[src/rtl/vga_fb_arbiter.sv]
// -----------------------------------------------------------------------------
// vga_fb_arbiter
//
// Owns the single-port frame-buffer RAM that sits behind the VGA sync
// generator. Every clk cycle the port is given to exactly one user:
//   DISP  - display scan-out read, on a pixel-tick cycle inside the active area
//   WRITE - one of two drawing clients (0 = UI painter, 1 = cursor/text overlay)
//   IDLE  - nobody
// Display reads always win. The two clients share the remaining cycles
// round-robin. The low-resolution buffer (FB_W x FB_H) is upscaled by
// 2**SCALE_SHIFT in both directions by dropping the low bits of x and y. The
// module also produces the registered RGB stream for the DAC.
//
// Ports
//   clk, reset        : clock and synchronous active-high reset
//   p_tick            : pixel tick, high on alternate clk cycles
//   video_on          : active-area flag from the sync generator
//   x, y              : current column / row (10 bits each)
//   vblank_only       : 1 = client writes are only granted while y >= 480
//   req_valid[1:0]    : per-client write request, held until acknowledged
//   req_addr0/1       : client write addresses
//   req_data0/1       : client write data
//   req_ack[1:0]      : one-cycle pulse, request consumed
//   req_oob           : pulses together with req_ack when the address was out
//                       of range and the write was dropped
//   mem_addr/we/wdata : registered RAM port
//   mem_rdata         : RAM read data, valid one clk after mem_addr
//   rgb               : registered pixel to the DAC, 0 outside the active area
//   frame_start       : one-cycle pulse after a p_tick cycle with x==0, y==0
// -----------------------------------------------------------------------------
module vga_fb_arbiter #(
  parameter int FB_W        = 160,
  parameter int FB_H        = 120,
  parameter int SCALE_SHIFT = 2,
  parameter int DATA_W      = 8,
  parameter int ADDR_W      = 15
) (
  input  logic              clk,
  input  logic              reset,
  input  logic              p_tick,
  input  logic              video_on,
  input  logic [9:0]        x,
  input  logic [9:0]        y,
  input  logic              vblank_only,
  input  logic [1:0]        req_valid,
  input  logic [ADDR_W-1:0] req_addr0,
  input  logic [ADDR_W-1:0] req_addr1,
  input  logic [DATA_W-1:0] req_data0,
  input  logic [DATA_W-1:0] req_data1,
  output logic [1:0]        req_ack,
  output logic              req_oob,
  output logic [ADDR_W-1:0] mem_addr,
  output logic              mem_we,
  output logic [DATA_W-1:0] mem_wdata,
  input  logic [DATA_W-1:0] mem_rdata,
  output logic [DATA_W-1:0] rgb,
  output logic              frame_start
);

  // ---------------------------------------------------------------------------
  // Geometry constants
  // ---------------------------------------------------------------------------
  localparam int FB_SIZE = FB_W * FB_H;
  localparam int ACT_W   = FB_W << SCALE_SHIFT;
  localparam int ACT_H   = FB_H << SCALE_SHIFT;

  localparam logic [9:0]        ACT_W_X   = 10'(ACT_W);
  localparam logic [9:0]        ACT_H_Y   = 10'(ACT_H);
  localparam logic [ADDR_W-1:0] FB_W_A    = ADDR_W'(FB_W);
  // One bit wider than an address so FB_SIZE == 2**ADDR_W still compares right.
  localparam logic [ADDR_W:0]   FB_SIZE_W = (ADDR_W + 1)'(FB_SIZE);

  typedef enum logic [1:0] {
    SLOT_IDLE  = 2'd0,
    SLOT_DISP  = 2'd1,
    SLOT_WRITE = 2'd2
  } slot_e;

  // ---------------------------------------------------------------------------
  // Registers
  // ---------------------------------------------------------------------------
  logic [1:0]        req_ack_q,     req_ack_d;
  logic              req_oob_q,     req_oob_d;
  logic [ADDR_W-1:0] mem_addr_q,    mem_addr_d;
  logic              mem_we_q,      mem_we_d;
  logic [DATA_W-1:0] mem_wdata_q,   mem_wdata_d;
  logic [DATA_W-1:0] rgb_q,         rgb_d;
  logic              frame_start_q, frame_start_d;
  // Client that wins when both are eligible; cleared so client 0 goes first.
  logic              rr_q,          rr_d;
  // Read pipeline: stage 1 is the cycle mem_addr is presented, stage 2 is the
  // cycle mem_rdata is valid. disp_* marks a real display read, von_* carries
  // video_on so rgb can be blanked when the beam leaves the active area.
  logic              disp_p1_q,     disp_p1_d;
  logic              disp_p2_q,     disp_p2_d;
  logic              von_p1_q,      von_p1_d;
  logic              von_p2_q,      von_p2_d;

  // ---------------------------------------------------------------------------
  // Display address: drop the upscale bits, then row * FB_W + column.
  // ---------------------------------------------------------------------------
  logic [ADDR_W-1:0] disp_row;
  logic [ADDR_W-1:0] disp_col;
  logic [ADDR_W-1:0] disp_addr;
  logic              in_active;
  logic              disp_hit;

  assign disp_row  = ADDR_W'(y >> SCALE_SHIFT);
  assign disp_col  = ADDR_W'(x >> SCALE_SHIFT);
  assign disp_addr = disp_row * FB_W_A + disp_col;

  // Guard against a sync generator that asserts video_on with x/y outside the
  // 640x480 window: such cycles must never turn into a read.
  assign in_active = (x < ACT_W_X) && (y < ACT_H_Y);
  assign disp_hit  = p_tick && video_on && in_active;

  // ---------------------------------------------------------------------------
  // Per-client request qualification
  // ---------------------------------------------------------------------------
  logic [ADDR_W-1:0] cl_addr [2];
  logic [DATA_W-1:0] cl_data [2];
  logic [1:0]        eligible;
  logic [1:0]        in_range;
  logic              vblank_ok;

  assign cl_addr[0] = req_addr0;
  assign cl_addr[1] = req_addr1;
  assign cl_data[0] = req_data0;
  assign cl_data[1] = req_data1;

  assign vblank_ok = !vblank_only || (y >= ACT_H_Y);

  generate
    for (genvar gi = 0; gi < 2; gi++) begin : g_client
      // A client whose ack is on the wire this cycle is still holding valid
      // from the request just consumed; granting it again would duplicate
      // the write, so it sits this cycle out.
      assign eligible[gi] = req_valid[gi] && !req_ack_q[gi] && vblank_ok;
      assign in_range[gi] = {1'b0, cl_addr[gi]} < FB_SIZE_W;
    end
  endgenerate

  // ---------------------------------------------------------------------------
  // Slot decision
  // ---------------------------------------------------------------------------
  slot_e slot;
  logic  gnt_idx;

  always_comb begin
    slot    = SLOT_IDLE;
    gnt_idx = 1'b0;
    if (disp_hit) begin
      slot = SLOT_DISP;
    end else if (eligible != 2'b00) begin
      slot = SLOT_WRITE;
      if (eligible == 2'b11) begin
        gnt_idx = rr_q;
      end else begin
        gnt_idx = eligible[1];
      end
    end
  end

  // ---------------------------------------------------------------------------
  // Next-state logic
  // ---------------------------------------------------------------------------
  always_comb begin
    req_ack_d     = 2'b00;
    req_oob_d     = 1'b0;
    mem_we_d      = 1'b0;
    mem_addr_d    = mem_addr_q;
    mem_wdata_d   = mem_wdata_q;
    rr_d          = rr_q;
    frame_start_d = p_tick && (x == 10'd0) && (y == 10'd0);

    unique case (slot)
      SLOT_DISP: begin
        mem_addr_d = disp_addr;
      end
      SLOT_WRITE: begin
        req_ack_d[gnt_idx] = 1'b1;
        rr_d               = ~gnt_idx;
        if (in_range[gnt_idx]) begin
          mem_addr_d  = cl_addr[gnt_idx];
          mem_wdata_d = cl_data[gnt_idx];
          mem_we_d    = 1'b1;
        end else begin
          // Consume the request so the client is not stuck, but never let an
          // out-of-range address reach the RAM.
          req_oob_d = 1'b1;
        end
      end
      default: begin
      end
    endcase

    disp_p1_d = (slot == SLOT_DISP);
    disp_p2_d = disp_p1_q;
    von_p1_d  = video_on;
    von_p2_d  = von_p1_q;

    // A fresh read result replaces the pixel. Between ticks inside the active
    // area the previous pixel is held, so each pixel lasts its full two
    // clocks; once video_on drops (delayed to match the read) rgb goes black.
    if (disp_p2_q) begin
      rgb_d = mem_rdata;
    end else if (!von_p2_q) begin
      rgb_d = '0;
    end else begin
      rgb_d = rgb_q;
    end
  end

  // ---------------------------------------------------------------------------
  // State registers
  // ---------------------------------------------------------------------------
  always_ff @(posedge clk) begin
    if (reset) begin
      req_ack_q     <= 2'b00;
      req_oob_q     <= 1'b0;
      mem_addr_q    <= '0;
      mem_we_q      <= 1'b0;
      mem_wdata_q   <= '0;
      rgb_q         <= '0;
      frame_start_q <= 1'b0;
      rr_q          <= 1'b0;
      disp_p1_q     <= 1'b0;
      disp_p2_q     <= 1'b0;
      von_p1_q      <= 1'b0;
      von_p2_q      <= 1'b0;
    end else begin
      req_ack_q     <= req_ack_d;
      req_oob_q     <= req_oob_d;
      mem_addr_q    <= mem_addr_d;
      mem_we_q      <= mem_we_d;
      mem_wdata_q   <= mem_wdata_d;
      rgb_q         <= rgb_d;
      frame_start_q <= frame_start_d;
      rr_q          <= rr_d;
      disp_p1_q     <= disp_p1_d;
      disp_p2_q     <= disp_p2_d;
      von_p1_q      <= von_p1_d;
      von_p2_q      <= von_p2_d;
    end
  end

  // ---------------------------------------------------------------------------
  // Outputs
  // ---------------------------------------------------------------------------
  assign req_ack     = req_ack_q;
  assign req_oob     = req_oob_q;
  assign mem_addr    = mem_addr_q;
  assign mem_we      = mem_we_q;
  assign mem_wdata   = mem_wdata_q;
  assign rgb         = rgb_q;
  assign frame_start = frame_start_q;

endmodule
[config.mk]
export PLATFORM = asap7
export DESIGN_NAME = vga_fb_arbiter
export DESIGN_NICKNAME = d
export VERILOG_FILES = /design/src/rtl/vga_fb_arbiter.sv
export SDC_FILE = /design/constraint.sdc
export NUM_CORES = 1
export LEC_CHECK = 0
export BUFFER_PORTS_ARGS = -buffer_cell BUFx2_ASAP7_75t_R
export CAP_MARGIN = 5
export CORE_UTILIZATION = 46
export CORNER = TC
export CTS_CLUSTER_DIAMETER = 30
export DETAILED_ROUTE_END_ITERATION = 12
export PLACE_DENSITY_LB_ADDON = 0.08
export SLEW_MARGIN = 15
export SYNTH_ARGS = -nofsm -noshare
export SYNTH_HDL_FRONTEND = slang
export SYNTH_SLANG_ARGS = --single-unit
[constraint.sdc]
# times in ps, capacitances in fF
create_clock -name clk -period 600 [get_ports clk]
set_input_delay 120 -clock clk [delete_from_list [all_inputs] [get_ports clk]]
set_output_delay 120 -clock clk [all_outputs]
set_load 3 [all_outputs]
==> results of run 1 <==
-- where the power goes --
group	total (mW)	internal, mW	switching, mW	leakage, nW
combinational	0.0912	0.0465	0.0446	33.9
sequential	0.0936	0.0902	0.00337	9.17
clock	0.0428	0.0162	0.0266	0.725
-- sequential cells by signal, indices dropped and copies added (netlist names) --
register     cells
rr_q             1
rgb              8
disp_p2_q        1
von_p1_q         1
mem_addr        15
req_ack          2
mem_wdata        8
von_p2_q         1
req_oob          1
disp_p1_q        1
frame_start      1
mem_we           1
-- cell type report --
type	count	share of cell area [%]
multi-input combinational	236	49.7
sequential	41	23.4
timing repair buffer	119	17.1
inverter	54	4.62
tap	70	3.99
clock buffer	6	1.11
clock inverter	1	0.143
-- worst paths after layout --
check,endpoint,slack (ps),from,depth (start not counted)
worst min register to register,disp_p2_q,48,disp_p1_q,1
worst max-delay path,mem_addr[8],65,y[8],9
worst min-delay path,disp_p2_q,48,disp_p1_q,1
worst max register to register,mem_addr[8],177,req_ack[0],7
-- worst max-delay path, cell delays in order --
cell      delay (ps)
BUFx2             30
AND4x1            28
OR5x1             83
NAND3x2           60
OR2x2             38
AO211x2           76
NAND2x1           56
OA211x2           61
AOI211x1          15
-- cells in the mapped netlist, drive strengths merged, types with 4 or more instances --
| cell type | instances | area share [%] |
|---|---|---|
| INV | 54 | 5.6 |
| DFFHQN | 41 | 29 |
| AND2 | 38 | 8.1 |
| AND3 | 28 | 5.9 |
| AO21 | 27 | 5.6 |
| OA211 | 26 | 7.2 |
| BUF | 24 | 5.2 |
| NAND2 | 21 | 4.4 |
| OA21 | 18 | 4.4 |
| OR2 | 13 | 2.7 |
| XNOR2 | 8 | 3.1 |
| MAJ | 6 | 1.9 |
| AND4 | 5 | 1.2 |
| AOI211 | 5 | 2.1 |
| NOR2 | 5 | 1.0 |
| XOR2 | 5 | 1.9 |
| FA | 4 | 1.9 |
| OAI21 | 4 | 1.1 |
| OR4 | 4 | 0.97 |
-- cell families (layout without fill, tap and decap cells) --
logic type | Yosys count | count (layout)
compound gates | 92 | 92
xor+xnor | 13 | 13
fa+ha+maj | 10 | 10
buf+inv | 78 | 180
flops | 41 | 41
simple gates | 121 | 121
-- layer usage --
layer | vias up | global-route usage, % | share of wire [%]
M7 | - | 0 | 0
M2 | 1784 | 19.9 | 40
M1 | 1382 | - | -
M4 | 49 | 4.57 | 12
M5 | 0 | 2.73 | 4.2
M3 | 227 | 16.6 | 44
M6 | 0 | 0 | 0
-- stage by stage --
step,area [um^2],utilization (%)
2_1_floorplan,41.9,-
3_3_place_gp,50.5,56.2
3_5_place_dp,50.5,56.2
4_1_cts,51.1,56.9
5_1_grt,51.1,56.9
6_report,51.1,56.9
==> impl_metrics.json, run 1 <==
{
  "fp.dieW_um": 11.5,
  "synth-warning-count": 1,
  "vias": 3442,
  "avgRoutedWirePerCell_um": 1.84,
  "io_buffer_count": 116,
  "async_flop_share_pct": 0,
  "rows": 35,
  "start_kind": "primary input",
  "critPathMaxFanout": 29,
  "grt_first_pass_wirelength_mm": 1.56,
  "wl_m2_um": 386,
  "synth_compound_area_share_pct": 25.3,
  "peakVddDrop_uv": 1090,
  "area_growth_pct": 22.0,
  "status": "completed",
  "fin_cells": 527,
  "root_buffer": "BUFx2",
  "htreeDepth": 2,
  "antenna_cells": 0,
  "cts_tree": "built",
  "dieArea_um2": 133,
  "clk_pin_slew_ps": 38,
  "cts_setup_buffers": 0,
  "crit_required_ps": 638,
  "routed_wl_um": 970,
  "post-place-ws_ps": 12.7,
  "cts_resized": 0,
  "syn_inst": 355,
  "tns_ps": 0,
  "grt_max_degree": 33,
  "hpwl_um": 766,
  "fin_nets": 542,
  "routed_via_density": 6.53,
  "synth_area_um2": 41.9,
  "worstPathArrival_ps": 573,
  "ios": 117,
  "clk_latency_ps": 54,
  "drive_gt1_share_pct": 53.8,
  "grt-ovfl-total": 0,
  "synth_flop_cell": "DFFHQNx1",
  "hold_slack_ps": 47.9,
  "maxSlewHeadroom_pct": 36.7,
  "syn_area_per_cell_um2": 0.118,
  "syn_nets": 440,
  "rsz0062_at_grt": "false",
  "layout_worst_path_cycle_share_pct": 89.1,
  "track_usage_pct": 8.93,
  "setup_viol": 0,
  "synth-adder-area-share_pct": 3.83,
  "yosys.area_share.simple_pct": 26.5,
  "drt_pass1_iterations": 4,
  "clk_path_buf_depth": 2,
  "tightest_slew_ps": 203,
  "layout_commonest_cell": "BUFx2",
  "worstSetupPathType": "in -> reg",
  "grt_pass1_vias": 3278,
  "fin_ws_ps": 65.3,
  "synth_cell_type_count": 35,
  "synth_seq_cells": 41,
  "min_period_ps": 535,
  "slew_violations": 0,
  "first_iter_violations": 56,
  "p_per_area_nw_per_um2": 4450,
  "cts-buffers-inserted": 5,
  "initial_utilization_pct": 46.6,
  "synth_comb_area_leader": "simple AND/OR/NAND/NOR gates",
  "wl_m4_um": 115,
  "finalPower_uw": 228,
  "final.setup_skew_ps": 4.95,
  "final_cell_mix": "BUFx2, INVx1, DFFHQNx1",
  "fill_cells": 523,
  "core_area_um2": 89.8,
  "wl_m3_um": 425,
  "postRouteAntennaNets": 0,
  "multi_input_area_um2": 25.4,
  "postCtsHoldBufs": 0,
  "finalHoldViolations": 0,
  "regArea_um2": 12.0,
  "gp_congestion": 0.525,
  "cp-end-kind": "flip-flop",
  "min_path_type": "reg -> reg",
  "drc": 0,
  "yosysSeqAreaShare_pct": 28.5,
  "power.leakage_nw": 43.8,
  "synth_xor_xnor_area_share_pct": 4.98,
  "max_freq_mhz": 1870,
  "die_h_um": 11.5,
  "cap_violations": 0,
  "placed_cells": 520,
  "numClockSinks": 41
}
(Power assumes the default switching activity.)
==> run 2: changes to the inputs <==
RECOVER_POWER = 100   (was not set)
==> impl_metrics.json, run 2 (synthesis gave the netlist of run 1 again) <==
{
  "dieArea_um2": 133,
  "io_buffer_count": 116,
  "initial_utilization_pct": 46.6,
  "postCtsHoldBufs": 0,
  "rows": 35,
  "cap_violations": 0,
  "min_path_type": "reg -> reg",
  "cts_tree": "built",
  "cp-end-kind": "flip-flop",
  "grt_max_degree": 33,
  "vias": 3422,
  "clk_path_buf_depth": 2,
  "root_buffer": "BUFx2",
  "hold_slack_ps": 47.9,
  "wl_m2_um": 385,
  "fin_nets": 542,
  "wl_m4_um": 116,
  "routed_wl_um": 971,
  "critPathMaxFanout": 29,
  "die_h_um": 11.5,
  "rsz0062_at_grt": "false",
  "avgRoutedWirePerCell_um": 1.84,
  "start_kind": "primary input",
  "clk_latency_ps": 54,
  "wl_m3_um": 426,
  "power.leakage_nw": 43.5,
  "final.setup_skew_ps": 4.84,
  "grt_first_pass_wirelength_mm": 1.56,
  "p_per_area_nw_per_um2": 4460,
  "grt_pass1_vias": 3278,
  "postRouteAntennaNets": 0,
  "layout_commonest_cell": "BUFx2",
  "ios": 117,
  "largest_reg_flops": 15,
  "fp.dieW_um": 11.5,
  "clk_pin_slew_ps": 38,
  "drc": 0,
  "core_area_um2": 89.8,
  "gp_congestion": 0.525,
  "tns_ps": 0,
  "cts_setup_buffers": 0,
  "fin_cells": 527,
  "setup_viol": 0,
  "routed_via_density": 6.49,
  "antenna_cells": 0,
  "tightest_slew_ps": 205,
  "min_period_ps": 532,
  "drt_pass1_iterations": 4,
  "max_freq_mhz": 1880,
  "htreeDepth": 2,
  "drive_gt1_share_pct": 53.8,
  "status": "completed",
  "worstPathArrival_ps": 570,
  "first_iter_violations": 65,
  "finalPower_uw": 227,
  "final_cell_mix": "BUFx2, INVx1, DFFHQNx1",
  "slew_violations": 0,
  "track_usage_pct": 8.93,
  "cts_resized": 0,
  "peakVddDrop_uv": 1090,
  "crit_required_ps": 638,
  "grt-ovfl-total": 0,
  "numClockSinks": 41,
  "finalHoldViolations": 0,
  "cts-buffers-inserted": 5,
  "maxSlewHeadroom_pct": 35.9,
  "area_growth_pct": 21.8,
  "layout_worst_path_cycle_share_pct": 88.6,
  "hpwl_um": 766,
  "placed_cells": 520,
  "worstSetupPathType": "in -> reg",
  "utilization_pct": 56.8
}
-- run 2: changes by cell type in the layout (fill, tap and decap cells not counted) --
cell    previous run  this run
AND2x4             1         0
BUFx3              3         0
BUFx2            121       124
AND2x2            37        38
-- run 2: worst paths after layout --
kind | from | endpoint | slack (ps) | cells after the start
max | y[8] | mem_addr[8] | 68 | 9
min | disp_p1_q | disp_p2_q | 48 | 1
max reg2reg | req_ack[0] | mem_addr[8] | 180 | 7
min reg2reg | disp_p1_q | disp_p2_q | 48 | 1
-- run 2: stage by stage --
| step | instance area, um^2 | setup slack, ps |
|---|---|---|
| after global placement | 50.5 | 22.9 |
| after floorplan | 41.9 | 142 |
| final | 51.0 | 68.3 |
| after global routing | 51.0 | 54.1 |
| after detailed placement | 50.5 | 12.7 |
| after CTS | 51.1 | 70.9 |
-- run 2: per-layer routing --
metal	vias up	part of all wire (%)	GRT usage, %
M7	-	0	0
M6	0	0	0
M5	0	4.2	2.73
M4	49	12	4.57
M3	213	44	16.6
M2	1778	40	19.9
M1	1382	-	-
-- run 2: layout make-up --
| class | count | area [um^2] |
|---|---|---|
| inverters | 54 | 2.36 |
| well taps | 70 | 2.04 |
| multi-input cells | 236 | 25.3 |
| clock buffers | 6 | 0.569 |
| repair buffers | 119 | 8.68 |
| flip-flops and latches | 41 | 12.0 |
| clock inverters | 1 | 0.0729 |
| fillers | 524 | 38.8 |
-- run 2: where the power goes --
part	total (mW)	switching (mW)	internal, mW
combinational	0.0908	0.0446	0.0462
sequential	0.0936	0.00336	0.0902
clock	0.0429	0.0267	0.0162
-- run 2: worst max-delay path: stages --
cell and delay [ps]:
BUFx2 30, AND4x1 28, OR5x1 83, NAND3x2 59, OR2x2 37, AO211x2 75
NAND2x1 55, OA211x2 60, AOI211x1 15
==> run 3: changes to the inputs <==
REMOVE_ABC_BUFFERS = 1   (was not set)
==> impl_metrics.json, run 3 (synthesis gave the netlist of run 1 again) <==
{
  "core_area_um2": 89.8,
  "clk_pin_slew_ps": 41,
  "min_period_ps": 462,
  "largest_reg_flops": 15,
  "hpwl_um": 772,
  "cap_violations": 0,
  "min_path_type": "reg -> reg",
  "rsz0062_at_grt": "false",
  "cts-buffers-inserted": 5,
  "tightest_slew_ps": 212,
  "final_cell_mix": "BUFx2, INVx1, DFFHQNx1",
  "drc": 0,
  "critPathMaxFanout": 20,
  "wl_m2_um": 355,
  "grt_pass1_vias": 3384,
  "ios": 117,
  "gp_congestion": 0.511,
  "rows": 35,
  "vias": 3412,
  "track_usage_pct": 8.78,
  "avgRoutedWirePerCell_um": 1.81,
  "utilization_pct": 56.9,
  "maxSlewHeadroom_pct": 33.7,
  "worstSetupPathType": "in -> reg",
  "area_growth_pct": 21.9,
  "power.leakage_nw": 43.5,
  "die_h_um": 11.5,
  "tns_ps": 0,
  "dieArea_um2": 133,
  "start_kind": "primary input",
  "wl_m3_um": 455,
  "fin_nets": 543,
  "slew_violations": 0,
  "root_buffer": "BUFx2",
  "first_iter_violations": 61,
  "postCtsHoldBufs": 0,
  "clk_latency_ps": 56,
  "routed_wl_um": 957,
  "worstPathArrival_ps": 504,
  "peakVddDrop_uv": 1410,
  "cts_tree": "built",
  "p_per_area_nw_per_um2": 4400,
  "crit_required_ps": 642,
  "drt_pass1_iterations": 2,
  "cts_resized": 0,
  "fp.dieW_um": 11.5,
  "routed_via_density": 6.45,
  "wl_m4_um": 86,
  "cp-end-kind": "flip-flop",
  "antenna_cells": 0,
  "setup_viol": 0,
  "final.setup_skew_ps": 4.50,
  "initial_utilization_pct": 46.6,
  "numClockSinks": 41,
  "cts_setup_buffers": 0,
  "grt_max_degree": 33,
  "dr.max_layer_used": "M5",
  "io_buffer_count": 116,
  "status": "completed",
  "grt-ovfl-total": 0,
  "postRouteAntennaNets": 0,
  "max_freq_mhz": 2160,
  "drive_gt1_share_pct": 54.0,
  "layout_worst_path_cycle_share_pct": 77.1,
  "grt_first_pass_wirelength_mm": 1.51,
  "htreeDepth": 2,
  "layout_commonest_cell": "BUFx2",
  "clk_path_buf_depth": 2,
  "finalHoldViolations": 0
}
==> run 3: changes by cell type in the layout (fill, tap and decap cells not counted) <==
cell    previous run  this run
BUFx3              0         1
INVx3              1         2
INVx6              0         1
BUFx10             1         0
==> run 3: routing by layer <==
layer,vias up,track usage (%)
M1,1385,-
M2,1748,18.5
M3,213,17.7
M4,66,2.66
M5,0,4.00
M6,0,0
M7,-,0
==> run 3: worst paths after layout <==
check        slack (ps)  cells after the start        from          end
min                  44                      1   disp_p1_q    disp_p2_q
max                 138                     10        y[6]  mem_addr[9]
max reg2reg         211                      8  req_ack[0]  mem_addr[9]
min reg2reg          44                      1   disp_p1_q    disp_p2_q
==> run 3: area by class of cell <==
class	count	area [um^2]
tap	70	2.04
timing repair buffer	120	8.76
clock inverter	3	0.262
clock buffer	5	0.365
multi-input combinational	236	25.3
fill	568	38.7
sequential	41	12.0
inverter	54	2.36
==> run 3: metrics by stage <==
step           setup slack, ps  hold WS, ps  total power [mW]  instance area (um^2)  std cells
3_5_place_dp              90.6         49.5             0.189                  50.5        521
6_report                   138         44.2             0.225                  51.1        529
3_3_place_gp              95.7         49.0             0.188                  50.5        521
5_1_grt                    131         45.9             0.233                  51.1        529
2_1_floorplan             33.5         47.7             0.162                  39.7        331
4_1_cts                    151         43.7             0.227                  51.2        529
==> run 3: where the power goes <==
group	total (mW)	internal (mW)	switching, mW
sequential	0.0934	0.0902	0.00328
combinational	0.0911	0.0464	0.0447
clock	0.0403	0.0112	0.0292
==> run 3: worst max-delay path, stage by stage <==
cell and delay [ps]:
BUFx2 32, AND4x1 40, OR5x1 42, BUFx2 47, AND3x2 39, AND3x1 29, AO211x2 40, BUFx2 57
AO21x1 30, OA211x2 26
